$ cat src/rtl/adc_ring_pkg.sv
// Shared types and helpers for the ADC ring-buffer capture engine.
package adc_ring_pkg;

  // Capture controller states.
  typedef enum logic [1:0] {
    IDLE = 2'd0,
    RUN  = 2'd1,
    DONE = 2'd2
  } state_t;

  // Capture modes as seen on cfg_mode.
  localparam logic MODE_RING   = 1'b0;
  localparam logic MODE_SINGLE = 1'b1;

  // Widest RAM word the packing helper handles.
  localparam int PACK_MAX_W = 64;

  // Build a RAM word: channel tag in the top ch_w bits, sample in the low
  // sample_w bits, zeros in between. Callers truncate to their word width.
  function automatic logic [PACK_MAX_W-1:0] pack_word(
    input int                    data_w,
    input int                    sample_w,
    input int                    ch_w,
    input logic [PACK_MAX_W-1:0] ch,
    input logic [PACK_MAX_W-1:0] sample
  );
    logic [PACK_MAX_W-1:0] ch_mask;
    logic [PACK_MAX_W-1:0] s_mask;
    ch_mask = {PACK_MAX_W{1'b1}} >> (PACK_MAX_W - ch_w);
    s_mask  = {PACK_MAX_W{1'b1}} >> (PACK_MAX_W - sample_w);
    return ((ch & ch_mask) << (data_w - ch_w)) | (sample & s_mask);
  endfunction

endpackage

$ cat src/rtl/adc_ring_ptr.sv
// Write pointer (wraps modulo the RAM depth) and saturating word counter.
module adc_ring_ptr
  import adc_ring_pkg::*;
#(
  parameter int ADDR_W = 9
) (
  input  logic              clk,
  input  logic              rst,
  input  logic              clear,
  input  logic              inc,
  output logic [ADDR_W-1:0] wr_ptr,
  output logic [ADDR_W:0]   count,
  output logic              wrap,
  output logic              full
);

  localparam logic [ADDR_W:0] DEPTH = {1'b1, {ADDR_W{1'b0}}};

  // The current write lands on the last address, so the pointer wraps next.
  assign wrap = (wr_ptr == {ADDR_W{1'b1}});
  // The counter has reached the RAM depth and stops there.
  assign full = (count == DEPTH);

  // Advance pointer and count on every committed write; clear on (re)start.
  always_ff @(posedge clk or posedge rst) begin
    // NOTE: state registers use non-blocking assignments so every flop samples
    // the pre-edge values, independent of statement order.
    if (rst) begin
      wr_ptr <= '0;
      count  <= '0;
    end else if (clear) begin
      wr_ptr <= '0;
      count  <= '0;
    end else if (inc) begin
      wr_ptr <= wr_ptr + 1'b1;
      if (!full) count <= count + 1'b1;
    end
  end

endmodule

$ cat src/rtl/adc_ring_writer.sv
// Capture engine: filters tagged ADC samples by channel and writes them to the
// s2 port of a dual-port RAM as a continuous ring or a single-shot buffer.
module adc_ring_writer
  import adc_ring_pkg::*;
#(
  parameter int DATA_W   = 16,
  parameter int ADDR_W   = 9,
  parameter int NUM_CH   = 4,
  parameter int SAMPLE_W = 12,
  parameter int CH_W     = $clog2(NUM_CH)
) (
  input  logic                clk_clk,
  input  logic                reset_reset,
  input  logic                s_valid,
  output logic                s_ready,
  input  logic [CH_W-1:0]     s_channel,
  input  logic [SAMPLE_W-1:0] s_data,
  input  logic [NUM_CH-1:0]   cfg_ch_mask,
  input  logic                cfg_mode,
  input  logic [ADDR_W:0]     cfg_length,
  input  logic                start,
  input  logic                abort,
  output logic [ADDR_W-1:0]   mem_address,
  output logic                mem_chipselect,
  output logic                mem_write,
  output logic                mem_clken,
  output logic [DATA_W-1:0]   mem_writedata,
  output logic [DATA_W/8-1:0] mem_byteenable,
  output logic [ADDR_W-1:0]   wr_ptr,
  output logic [ADDR_W:0]     count,
  output logic                busy,
  output logic                done,
  output logic                overflow,
  output logic                irq
);

  localparam logic [ADDR_W:0] DEPTH = {1'b1, {ADDR_W{1'b0}}};

  state_t              state;
  logic                mode_q;
  logic [NUM_CH-1:0]   mask_q;
  logic [ADDR_W:0]     len_q;
  logic [ADDR_W:0]     len_eff;
  logic                accept;
  logic                keep;
  logic                write_en;
  logic                last;
  logic                restart;
  logic                wrap;
  logic                full;

  // A start pulse also blocks acceptance so a restart never swallows a sample.
  assign s_ready  = (state == RUN) && !abort && !start;
  assign accept   = s_valid && s_ready;
  assign keep     = ({1'b0, s_channel} < (CH_W+1)'(NUM_CH)) && mask_q[s_channel];
  assign restart  = start && !abort;
  assign len_eff  = (len_q == '0) ? DEPTH : len_q;

  assign busy           = (state == RUN);
  assign done           = (state == DONE);
  assign mem_chipselect = mem_write;
  assign mem_byteenable = '1;
  assign mem_clken      = ~reset_reset;

  // Decide whether this cycle's sample is written and whether it ends a single-shot run.
  always_comb begin
    // NOTE: every output gets a default first so no path leaves it unassigned,
    // which would otherwise infer a latch.
    write_en = 1'b0;
    last     = 1'b0;
    if (accept && keep) begin
      write_en = 1'b1;
      last     = (mode_q == MODE_SINGLE) && ((count + (ADDR_W+1)'(1)) == len_eff);
    end
  end

  adc_ring_ptr #(
    .ADDR_W (ADDR_W)
  ) u_ptr (
    .clk    (clk_clk),
    .rst    (reset_reset),
    .clear  (restart),
    .inc    (write_en),
    .wr_ptr (wr_ptr),
    .count  (count),
    .wrap   (wrap),
    .full   (full)
  );

  // Capture state machine; configuration is latched on start and held for the run.
  always_ff @(posedge clk_clk or posedge reset_reset) begin
    if (reset_reset) begin
      state  <= IDLE;
      mode_q <= MODE_RING;
      mask_q <= '0;
      len_q  <= '0;
    end else if (abort) begin
      if (state == RUN) state <= IDLE;
    end else if (start) begin
      state  <= RUN;
      mode_q <= cfg_mode;
      mask_q <= cfg_ch_mask;
      len_q  <= cfg_length;
    end else if (last) begin
      state <= DONE;
    end
  end

  // Register the RAM write one cycle after acceptance, plus irq and sticky overflow.
  always_ff @(posedge clk_clk or posedge reset_reset) begin
    if (reset_reset) begin
      mem_write     <= 1'b0;
      mem_address   <= '0;
      mem_writedata <= '0;
      irq           <= 1'b0;
      overflow      <= 1'b0;
    end else begin
      mem_write <= write_en;
      irq       <= write_en && ((mode_q == MODE_SINGLE) ? last : wrap);
      if (write_en) begin
        mem_address   <= wr_ptr;
        mem_writedata <= DATA_W'(pack_word(DATA_W, SAMPLE_W, CH_W,
                                           PACK_MAX_W'(s_channel),
                                           PACK_MAX_W'(s_data)));
      end
      if (restart) begin
        overflow <= 1'b0;
      end else if (write_en && (mode_q == MODE_RING) && full) begin
        overflow <= 1'b1;
      end
    end
  end

endmodule

$ cat config.mk
export PLATFORM = asap7
export DESIGN_NAME = adc_ring_writer
export DESIGN_NICKNAME = d
export VERILOG_FILES = /design/src/rtl/adc_ring_pkg.sv /design/src/rtl/adc_ring_ptr.sv /design/src/rtl/adc_ring_writer.sv
export SDC_FILE = /design/constraint.sdc
export NUM_CORES = 1
export LEC_CHECK = 0
export BUFFER_PORTS_ARGS = -buffer_cell BUFx2_ASAP7_75t_R
export CAP_MARGIN = 10
export CORE_MARGIN = 0.5
export CORE_UTILIZATION = 25
export CORNER = TC
export DETAILED_ROUTE_END_ITERATION = 10
export SLEW_MARGIN = 20
export SYNTH_ARGS = -nofsm -noshare
export SYNTH_HDL_FRONTEND = slang
export SYNTH_HIERARCHICAL = 1
export SYNTH_MINIMUM_KEEP_SIZE = 0
export SYNTH_SLANG_ARGS = --single-unit
export TNS_END_PERCENT = 5
$ cat constraint.sdc
# times in ps, capacitances in fF
create_clock -name clk_clk -period 1010 [get_ports clk_clk]
set_input_delay 202 -clock clk_clk [delete_from_list [all_inputs] [get_ports clk_clk]]
set_output_delay 202 -clock clk_clk [all_outputs]
set_load 1 [all_outputs]
==> metrics.cfg, run 1 <==
[status]
outcome = finished, final reports clean

[finish]
antenna_cells = 0
fin_util_pct = 31.9
syn_to_final_growth_pct = 26.1
final_cell_area_um2 = 60.8
final_layout_size_suffix_gt1_share_pct = 42.0
fin_nets = 515
finalNonFillerCells = 588

[synthesis]
yosys.area_share.simple_pct = 21.7
synthDistinctLibCells = 34
synth_top_area_cell = DFFASRHQNx1
synth_top_area_share_pct = 48.8
syn_area_per_cell_um2 = 0.144
synthAdderAreaFrac_pct = 0
synth_area_leaders = DFFASRHQNx1, OA21x2, INVx1
syn_area_um2 = 48.2
synth_comb_area_leader = simple AND/OR/NAND/NOR gates
yosys-top-cells-count = INVx1, DFFASRHQNx1, OA21x2, OR2x2, NAND2x1
synthFlopType = DFFASRHQNx1
syn_inst = 335
synth-xor-area-share_pct = 7.50
yosysSeqAreaShare_pct = 48.8
yosysWarnings = 33
synth.most_common_cell = INVx1
ys_seq_elements = 62
synth_compound_area_share_pct = 13.7
synthArstFlopShare_pct = 100

[sta]
final_hold_viol_count = 0
slew_headroom_pct = 29.6
whs_ps = 69.1
skew_ps = 4.22
final-setup-viol-count = 0
fin_crit_sh_pct = 55.8
maxSlewViolCount = 0
rsz0062_at_grt = no
setup_ws_ps = 446
post-route-min-period_ps = 564
tns_ps = 0
worst_slew_pin_slew_ps = 225
max_freq_mhz = 1770

[grt]
grt_usage_pct = 5.79
overflow = 0
grt_pass1_vias = 3202
grt_start_max_net_pins = 45
grt_pass1_wl_um = 1620

[detailed_routing]
wl_m3_um = 453
viasPerCell = 5.74
routed_wl_um = 1010
drtIter0Drc = 56
dr.pass1.iters = 4
drt.antenna.violating_nets = 0
routedWlPerCell_um = 1.71
vias = 3378
route.m4.wl_um = 95
m2Wirelength_um = 419
drc_errors = 0

[setup_path]
critPathLaunchType = input pin
endpoint_kind = output port
crit_fanout = 44
critPathArrivalTime_ps = 362
path_class = in -> out
required_ps = 808

[clock_tree]
clk_pin_slew_ps = 22
cts_tree = built
numClockSinks = 62
insertion_delay_ps = 64
cts_resized = 0
root_buffer = BUFx4
cts.path.max_buffers = 2
post_cts_hold_buffer_count = 0
htree_levels = 3
postCtsSetupBuffers = 0
numCtsBuffers = 9

[floorplan]
dieHeight_um = 14.9
io_pins = 88
row_count = 51
die_x_um = 14.9
initial_core_util_pct = 25.3
die-area_um2 = 222
core_um2 = 190

[placed_design]
place_ws_ps = 409
port_buffers = 83
placed_area_um2 = 59.2
gp_congestion = 0.535
dp.cells = 572
hpwlAfterDp_um = 751

[power_and_ir_drop]
power.density_nw_per_um2 = 3140
total_power_mw = 0.191
p_leak_nw = 43.5
peakVddDrop_v = 0.000722

[worst_hold_path]
hold_class = reg -> reg

[flow_run]
maxCapViolCount = 0

[cells by family (layout without fill, tap and decap cells)]
group	Yosys count	count (layout)
compound gates	63	63
xor+xnor	22	22
buf+inv	78	166
flops	62	62
other cells	3	66
simple gates	107	107
[registers in the layout (all words and copies together) (netlist names)]
name and cells:
irq 1, len_q 10, mask_q 4, mem_address 9, mem_chipselect 1, mem_writedata 14, mode_q 1, overflow 1
state 2, u_ptr/count 10, u_ptr/wr_ptr 9
[power breakdown]
group	switching, mW	internal, mW	total [mW]	leakage (nW)
Combinational	0.0255	0.0303	0.0558	31.0
Sequential	0.00671	0.0755	0.0822	10.5
Clock	0.0302	0.0224	0.0526	1.98
[routing by layer]
| metal | up-vias | share of wire, % | GRT usage (%) |
|---|---|---|---|
| M1 | 1290 | - | - |
| M2 | 1873 | 42 | 12.9 |
| M3 | 170 | 45 | 10.3 |
| M4 | 45 | 9.4 | 3.03 |
| M5 | 0 | 3.9 | 2.51 |
| M6 | 0 | 0 | 0 |
| M7 | - | 0 | 0 |
[critical path, cell delays in order]
cell   delay, ps
BUFx2         18
INVx2         64
BUFx2         48
[placed cells by master, fill, tap and decap left out, types with 2 or more instances in the layout]
cell type / netlist / layout
OA211x2: 3 / 3
OA21x2: 39 / 39
AND5x2: 2 / 2
BUFx3: 0 / 2
AND4x1: 4 / 4
TIELOx1: 1 / 2
XNOR2x1: 6 / 6
INVx1: 63 / 62
NOR2x1: 3 / 3
BUFx4: 0 / 9
TIEHIx1: 2 / 64
OR2x2: 23 / 23
NAND2x1: 19 / 19
OR5x1: 5 / 5
NAND3x1: 2 / 2
BUFx2: 12 / 83
XOR2x2: 2 / 2
OAI21x1: 7 / 7
DFFASRHQNx1: 62 / 62
AND3x1: 14 / 14
INVx2: 2 / 3
INVx4: 0 / 3
AO21x1: 10 / 10
XNOR2x2: 14 / 14
OR3x1: 9 / 9
OR4x1: 7 / 7
AOI211x1: 2 / 2
AND2x2: 13 / 13
[worst paths after layout]
check,start,to,slack (ps),depth (start not counted)
setup / recovery,reset_reset,mem_clken,446,3
hold / removal,state[1]$_DFFE_PP0P_,state[1]$_DFFE_PP0P_,69,1
setup reg to reg,state[0]$_DFFE_PP0P_,u_ptr/count[7]$_DFFE_PP0P_,571,9
hold reg to reg,state[1]$_DFFE_PP0P_,state[1]$_DFFE_PP0P_,69,1
max in group asynchronous,reset_reset,len_q[4]$_DFFE_PP0P_,778,2
min in group asynchronous,reset_reset,mem_address[6]$_DFFE_PP0P_,169,2
[final cells by class]
class                           count  area, µm²
Inverter                           65       2.89
Clock buffer                       10       1.09
Multi-Input combinational cell    192       20.7
Tap cell                          102       2.97
Tie cell                           66       2.89
Clock inverter                      6      0.554
Sequential cell                    62       23.5
Fill cell                         927        130
Timing Repair Buffer               85       6.23
(Power assumes the default switching activity.)
==> run 2: changes to the inputs <==
- clock period: 1010 -> 560 ps (I/O delays scaled with it)
==> run 2 against run 1 <==
- clock-buffer cell count shrank 1
- register-to-register slack lost 400 ps
- first-iteration DRC count shrank 50%
- critical path depth grew 4
- sequential cell count is the same
- sequential share of layout area shrank 0.22 points
- sequential power grew 80%
- via count shrank 0.24%
- final area grew 0.58%
- combinational power grew 79%
- die area is the same
- clock skew shrank 0.38 ps
- critical path type is now reg -> reg
- largest cell class unchanged
- largest power group unchanged
- highest routed layer unchanged
==> metrics.cfg, run 2 (synthesized netlist as in run 1, its figures left out) <==
[grt]
grt_usage_pct = 5.82
overflow = 0
grt_pass1_vias = 3297
grt_pass1_wl_um = 1630
grt_start_max_net_pins = 44

[floorplan]
die_x_um = 14.9
die-area_um2 = 222
initial_core_util_pct = 25.3
core_um2 = 190
dieHeight_um = 14.9
io_pins = 88
row_count = 51

[finish]
layout_common_cells = BUFx2, TIEHIx1, INVx1, DFFASRHQNx1, OA21x2
largest_reg_flops = 14
top_regs = mem_writedata x14, len_q x10, u_ptr/count x10
multi_input_area_um2 = 20.7
syn_to_final_growth_pct = 26.9
largest_register = mem_writedata
final_layout_size_suffix_gt1_share_pct = 42.2
final_common_cell = BUFx2
fin_nets = 517
finalNonFillerCells = 590
antenna_cells = 0
nFillCells = 909
fin_util_pct = 32.1
final_cell_area_um2 = 61.1
seq_area_um2 = 23.5

[clock_tree]
root_buffer = BUFx4
cts_resized = 0
numCtsBuffers = 9
cts_tree = built
insertion_delay_ps = 64
clk_pin_slew_ps = 25
postCtsSetupBuffers = 0
post_cts_hold_buffer_count = 0
cts.path.max_buffers = 2
numClockSinks = 62
htree_levels = 3

[setup_path]
critPathLaunchType = register
crit_fanout = 6
endpoint_kind = register
path_class = reg -> reg
path_cells = INVx1 -> AND5x2 -> AND5x1 -> XNOR2x2 -> XNOR2x2 -> OR5x1 -> NAND2x1
critPathMostFrequentCell = XNOR2x2
required_ps = 605
slowest_stage = DFFASRHQNx1
critPathArrivalTime_ps = 432
max_stage_delay_ps = 85

[sta]
post-route-min-period_ps = 387
fin_crit_sh_pct = 69.0
rsz0062_at_grt = no
max_freq_mhz = 2590
maxSlewViolCount = 0
worst_slew_pin_slew_ps = 162
skew_ps = 3.85
final_hold_viol_count = 0
whs_ps = 68.1
final-setup-viol-count = 0
tns_ps = 0
slew_headroom_pct = 49.5

[power_and_ir_drop]
p_leak_nw = 43.7
p_int_mw = 0.227
power.density_nw_per_um2 = 5610
p_switching_mw = 0.115
power_frac_comb_pct = 29.3
swShare_pct = 33.7
peakVddDrop_v = 0.00149
clkPwrFrac_pct = 27.5
power_frac_seq_pct = 43.2

[detailed_routing]
routedWlPerCell_um = 1.70
viasPerCell = 5.71
drtIter0Drc = 28
drc_errors = 0
vias = 3370
routed_wl_um = 1000
drt.antenna.violating_nets = 0
dr.pass1.iters = 3

[placed_design]
gp_congestion = 0.539
hpwlAfterDp_um = 759
port_buffers = 83
placed_area_um2 = 59.3
dp.cells = 574

[status]
outcome = finished, final reports clean

[worst_hold_path]
hold_class = in -> reg

[flow_run]
maxCapViolCount = 0

run 2: stage by stage:
step | setup WS, ps | total power, mW
final | 173 | 0.343
after global routing | 166 | 0.357
after CTS | 172 | 0.346
after detailed placement | 124 | 0.253
after global placement | 130 | 0.252
after floorplan | 134 | 0.219
run 2: path summary, 6_finish.rpt:
path / slack [ps] / cells past startpoint / startpoint / endpoint
setup / recovery: 173 / 7 / u_ptr/count[0]$_DFFE_PP0P_ / irq$_DFF_PP0_
hold / removal: 68 / 2 / cfg_ch_mask[1] / mask_q[1]$_DFFE_PP0P_
setup reg to reg: 173 / 7 / u_ptr/count[0]$_DFFE_PP0P_ / irq$_DFF_PP0_
hold reg to reg: 69 / 1 / state[1]$_DFFE_PP0P_ / state[1]$_DFFE_PP0P_
max in group asynchronous: 430 / 3 / reset_reset / len_q[6]$_DFFE_PP0P_
min in group asynchronous: 90 / 2 / reset_reset / u_ptr/count[0]$_DFFE_PP0P_
run 2: final cells by class:
cell class                 instances  area share [%]
clock inverter                     7            1.48
clock buffer                       9            1.50
inverter                          65            4.72
sequential                        62            38.4
tap                              102            4.86
timing repair buffer              87            10.5
tie                               66            4.72
multi-input combinational        192            33.8
run 2: power groups by stage:
stage                     clock network (mW)  registers (mW)  logic [mW]
after floorplan                            0           0.150      0.0688
after global placement                     0           0.151       0.101
after detailed placement                   0           0.152       0.101
after CTS                             0.0962           0.148       0.102
after global routing                   0.101           0.150       0.106
final                                 0.0942           0.148       0.100
run 2: metal layers:
metal	GRT usage (%)	routed length, µm	vias to the layer above	part of all wire (%)
M7	0	0	-	0
M6	0	0	0	0
M5	1.80	31	0	3.1
M4	3.28	95	44	9.5
M3	10.9	471	177	47
M2	12.7	405	1856	40
M1	-	-	1293	-
run 2: worst max-delay path, delay by kind of cell (launching register included):
kind / cells / cell delay [ps]
simple gates: 4 / 173
buf+inv: 1 / 45
xor+xnor: 2 / 62
flops: 1 / 85
==> run 3: changes to the inputs <==
- ABC_AREA: default -> 1
- clock period: 560 -> 350 ps (I/O delays scaled with it)
==> run 3 against run 2 <==
- sequential share of layout area down 4.1 points
- first-iteration DRC count is 61% higher
- critical path depth grew 2
- routed wire length rose by 7.2%
- final cell count rose by 16%
- non-clock buffer count up 17
- worst setup slack got worse by 140 ps
==> metrics.cfg, run 3 <==
[setup_path]
reg2reg_slack_ps = 31
critPathArrivalTime_ps = 364
worstReg2RegEnd = u_ptr/count[4]$_DFFE_PP0P_
slowest_stage = DFFASRHQNx1
max_stage_delay_ps = 79
r2r_start = state[0]$_DFFE_PP0P_
critPathLaunchType = register
reg2reg_depth = 9
path_class = reg -> reg
crit_fanout = 13
path_cells = NOR2x2 -> AND3x1 -> OAI21x1 -> INVx2 -> NOR2x1 -> INVx5 -> OAI21x1 -> OA21x2 -> NOR2x2
endpoint_kind = register
required_ps = 395

[floorplan]
initial_core_util_pct = 25.4
dieHeight_um = 15.7
core_um2 = 213
io_pins = 88
die_x_um = 15.7
row_count = 54
die-area_um2 = 247

[clock_tree]
postCtsSetupBuffers = 0
numClockSinks = 62
clk_pin_slew_ps = 24
insertion_delay_ps = 62
cts_resized = 0
post_cts_hold_buffer_count = 0
root_buffer = BUFx4
cts.path.max_buffers = 2
htree_levels = 3
cts_tree = built
numCtsBuffers = 9

[placed_design]
gp_congestion = 0.531
placed_area_um2 = 66.4
port_buffers = 83
hpwlAfterDp_um = 846
dp.cells = 666
place_ws_ps = 22.8

[synthesis]
syn_area_um2 = 54.2
synth_top_area_share_pct = 43.4
synth_comb_area_leader = simple AND/OR/NAND/NOR gates
synth.most_common_cell = INVx1
syn_area_per_cell_um2 = 0.133
synthAdderAreaFrac_pct = 0
synthFlopType = DFFASRHQNx1
synthArstFlopShare_pct = 100
ys_seq_elements = 62
synth_area_leaders = DFFASRHQNx1, AO21x1, NOR2x1
synth-xor-area-share_pct = 2.42
synthDistinctLibCells = 31
yosysSeqAreaShare_pct = 43.4
synth_compound_area_share_pct = 16.6
yosys-top-cells-count = INVx1, DFFASRHQNx1, AO21x1, NOR2x1, NAND2x1
synth_top_area_cell = DFFASRHQNx1
syn_inst = 408
yosysWarnings = 33
yosys.area_share.simple_pct = 27.8

[finish]
antenna_cells = 0
final_layout_size_suffix_gt1_share_pct = 31.7
fin_nets = 603
largest_register = mem_writedata
final_common_cell = BUFx2
top_regs = mem_writedata x14, len_q x10, u_ptr/count x10
finalNonFillerCells = 682
largest_reg_flops = 14
syn_to_final_growth_pct = 26.3
final_cell_area_um2 = 68.4
layout_common_cells = BUFx2, INVx1, TIEHIx1, DFFASRHQNx1, AO21x1

[sta]
final_hold_viol_count = 0
skew_ps = 4.20
rsz0062_at_grt = no
setup_ws_ps = 31.1
post-route-min-period_ps = 319
maxSlewViolCount = 0
fin_crit_sh_pct = 91.1
tns_ps = 0
worst_slew_pin_slew_ps = 175
max_freq_mhz = 3140
slew_headroom_pct = 45.3
final-setup-viol-count = 0

[grt]
overflow = 0
grt_start_max_net_pins = 44
grt_pass1_wl_um = 1760
grt_pass1_vias = 3548
grt_usage_pct = 5.55

[detailed_routing]
dr.pass1.iters = 3
drt.antenna.violating_nets = 0
routed_wl_um = 1080
routedWlPerCell_um = 1.58
drtIter0Drc = 45
drc_errors = 0
viasPerCell = 5.56
vias = 3792

[flow_run]
maxCapViolCount = 0

[power_and_ir_drop]
clkPwrFrac_pct = 32.4
total_power_mw = 0.508
p_switching_mw = 0.176
power.density_nw_per_um2 = 7430
peakVddDrop_v = 0.00268
power_frac_comb_pct = 30.0
swShare_pct = 34.6
p_int_mw = 0.332
p_leak_nw = 49.0
power_frac_seq_pct = 37.6

[status]
outcome = finished, final reports clean

[worst_hold_path]
hp-start = cfg_length[6]
worstHoldPathCells = 2
worstHoldEndpoint = len_q[6]$_DFFE_PP0P_
hold_class = in -> reg

run 3: how the worst max path moves through the flow:
| stage | from | end | slack, ps |
|---|---|---|---|
| 2_1_floorplan | state[1]$_DFFE_PP0P_ | u_ptr/count[4]$_DFFE_PP0P_ | 8 |
| 3_3_place_gp | abort | u_ptr/count[5]$_DFFE_PP0P_ | 25 |
| 3_5_place_dp | abort | u_ptr/count[4]$_DFFE_PP0P_ | 23 |
| 4_1_cts | u_ptr/count[1]$_DFFE_PP0P_ | state[1]$_DFFE_PP0P_ | 31 |
| 5_1_grt | u_ptr/count[1]$_DFFE_PP0P_ | state[0]$_DFFE_PP0P_ | 18 |
| 6_report | state[0]$_DFFE_PP0P_ | u_ptr/count[4]$_DFFE_PP0P_ | 31 |
run 3: cell families after synthesis:
kind of cell    Yosys count
simple gates            153
buf+inv                  95
compound gates           87
flops                    62
xor+xnor                  8
other cells               3
run 3: layer usage:
metal | vias up | GRT usage [%] | routed length, µm
M5 | 0 | 1.08 | 29
M2 | 2065 | 12.8 | 449
M7 | - | 0 | 0
M6 | 0 | 0 | 0
M3 | 166 | 10.9 | 511
M1 | 1512 | - | -
M4 | 49 | 2.31 | 86
run 3: per-stage QoR:
step	hold WS (ps)	utilization, %
floorplan	57.9	-
global placement	59.3	31.1
detailed placement	59.9	31.1
CTS	23.5	32.1
global route	20.1	32.1
finish	25.1	32.1
run 3: cell type report:
cell class | count | area (µm²)
Tie cell | 66 | 2.89
Inverter | 78 | 3.54
Clock buffer | 11 | 1.33
Tap cell | 108 | 3.15
Fill cell | 1058 | 145
Clock inverter | 5 | 0.671
Timing Repair Buffer | 104 | 7.95
Multi-Input combinational cell | 248 | 25.4
Sequential cell | 62 | 23.5
run 3: power groups by stage:
stage                     combinational [mW]  clock [mW]  sequential [mW]
final                                  0.152       0.165            0.191
after global routing                   0.161       0.174            0.192
after CTS                              0.154       0.167            0.191
after detailed placement               0.154           0            0.196
after global placement                 0.153           0            0.195
after floorplan                        0.114           0            0.195
run 3: worst max-delay path, delay by kind of cell (launching register included):
| kind | cells | cell delay, ps |
|---|---|---|
| AOI/OAI and AO/OA | 3 | 105 |
| buffers and inverters | 2 | 30 |
| and+or+nand+nor | 4 | 83 |
| DFF | 1 | 79 |
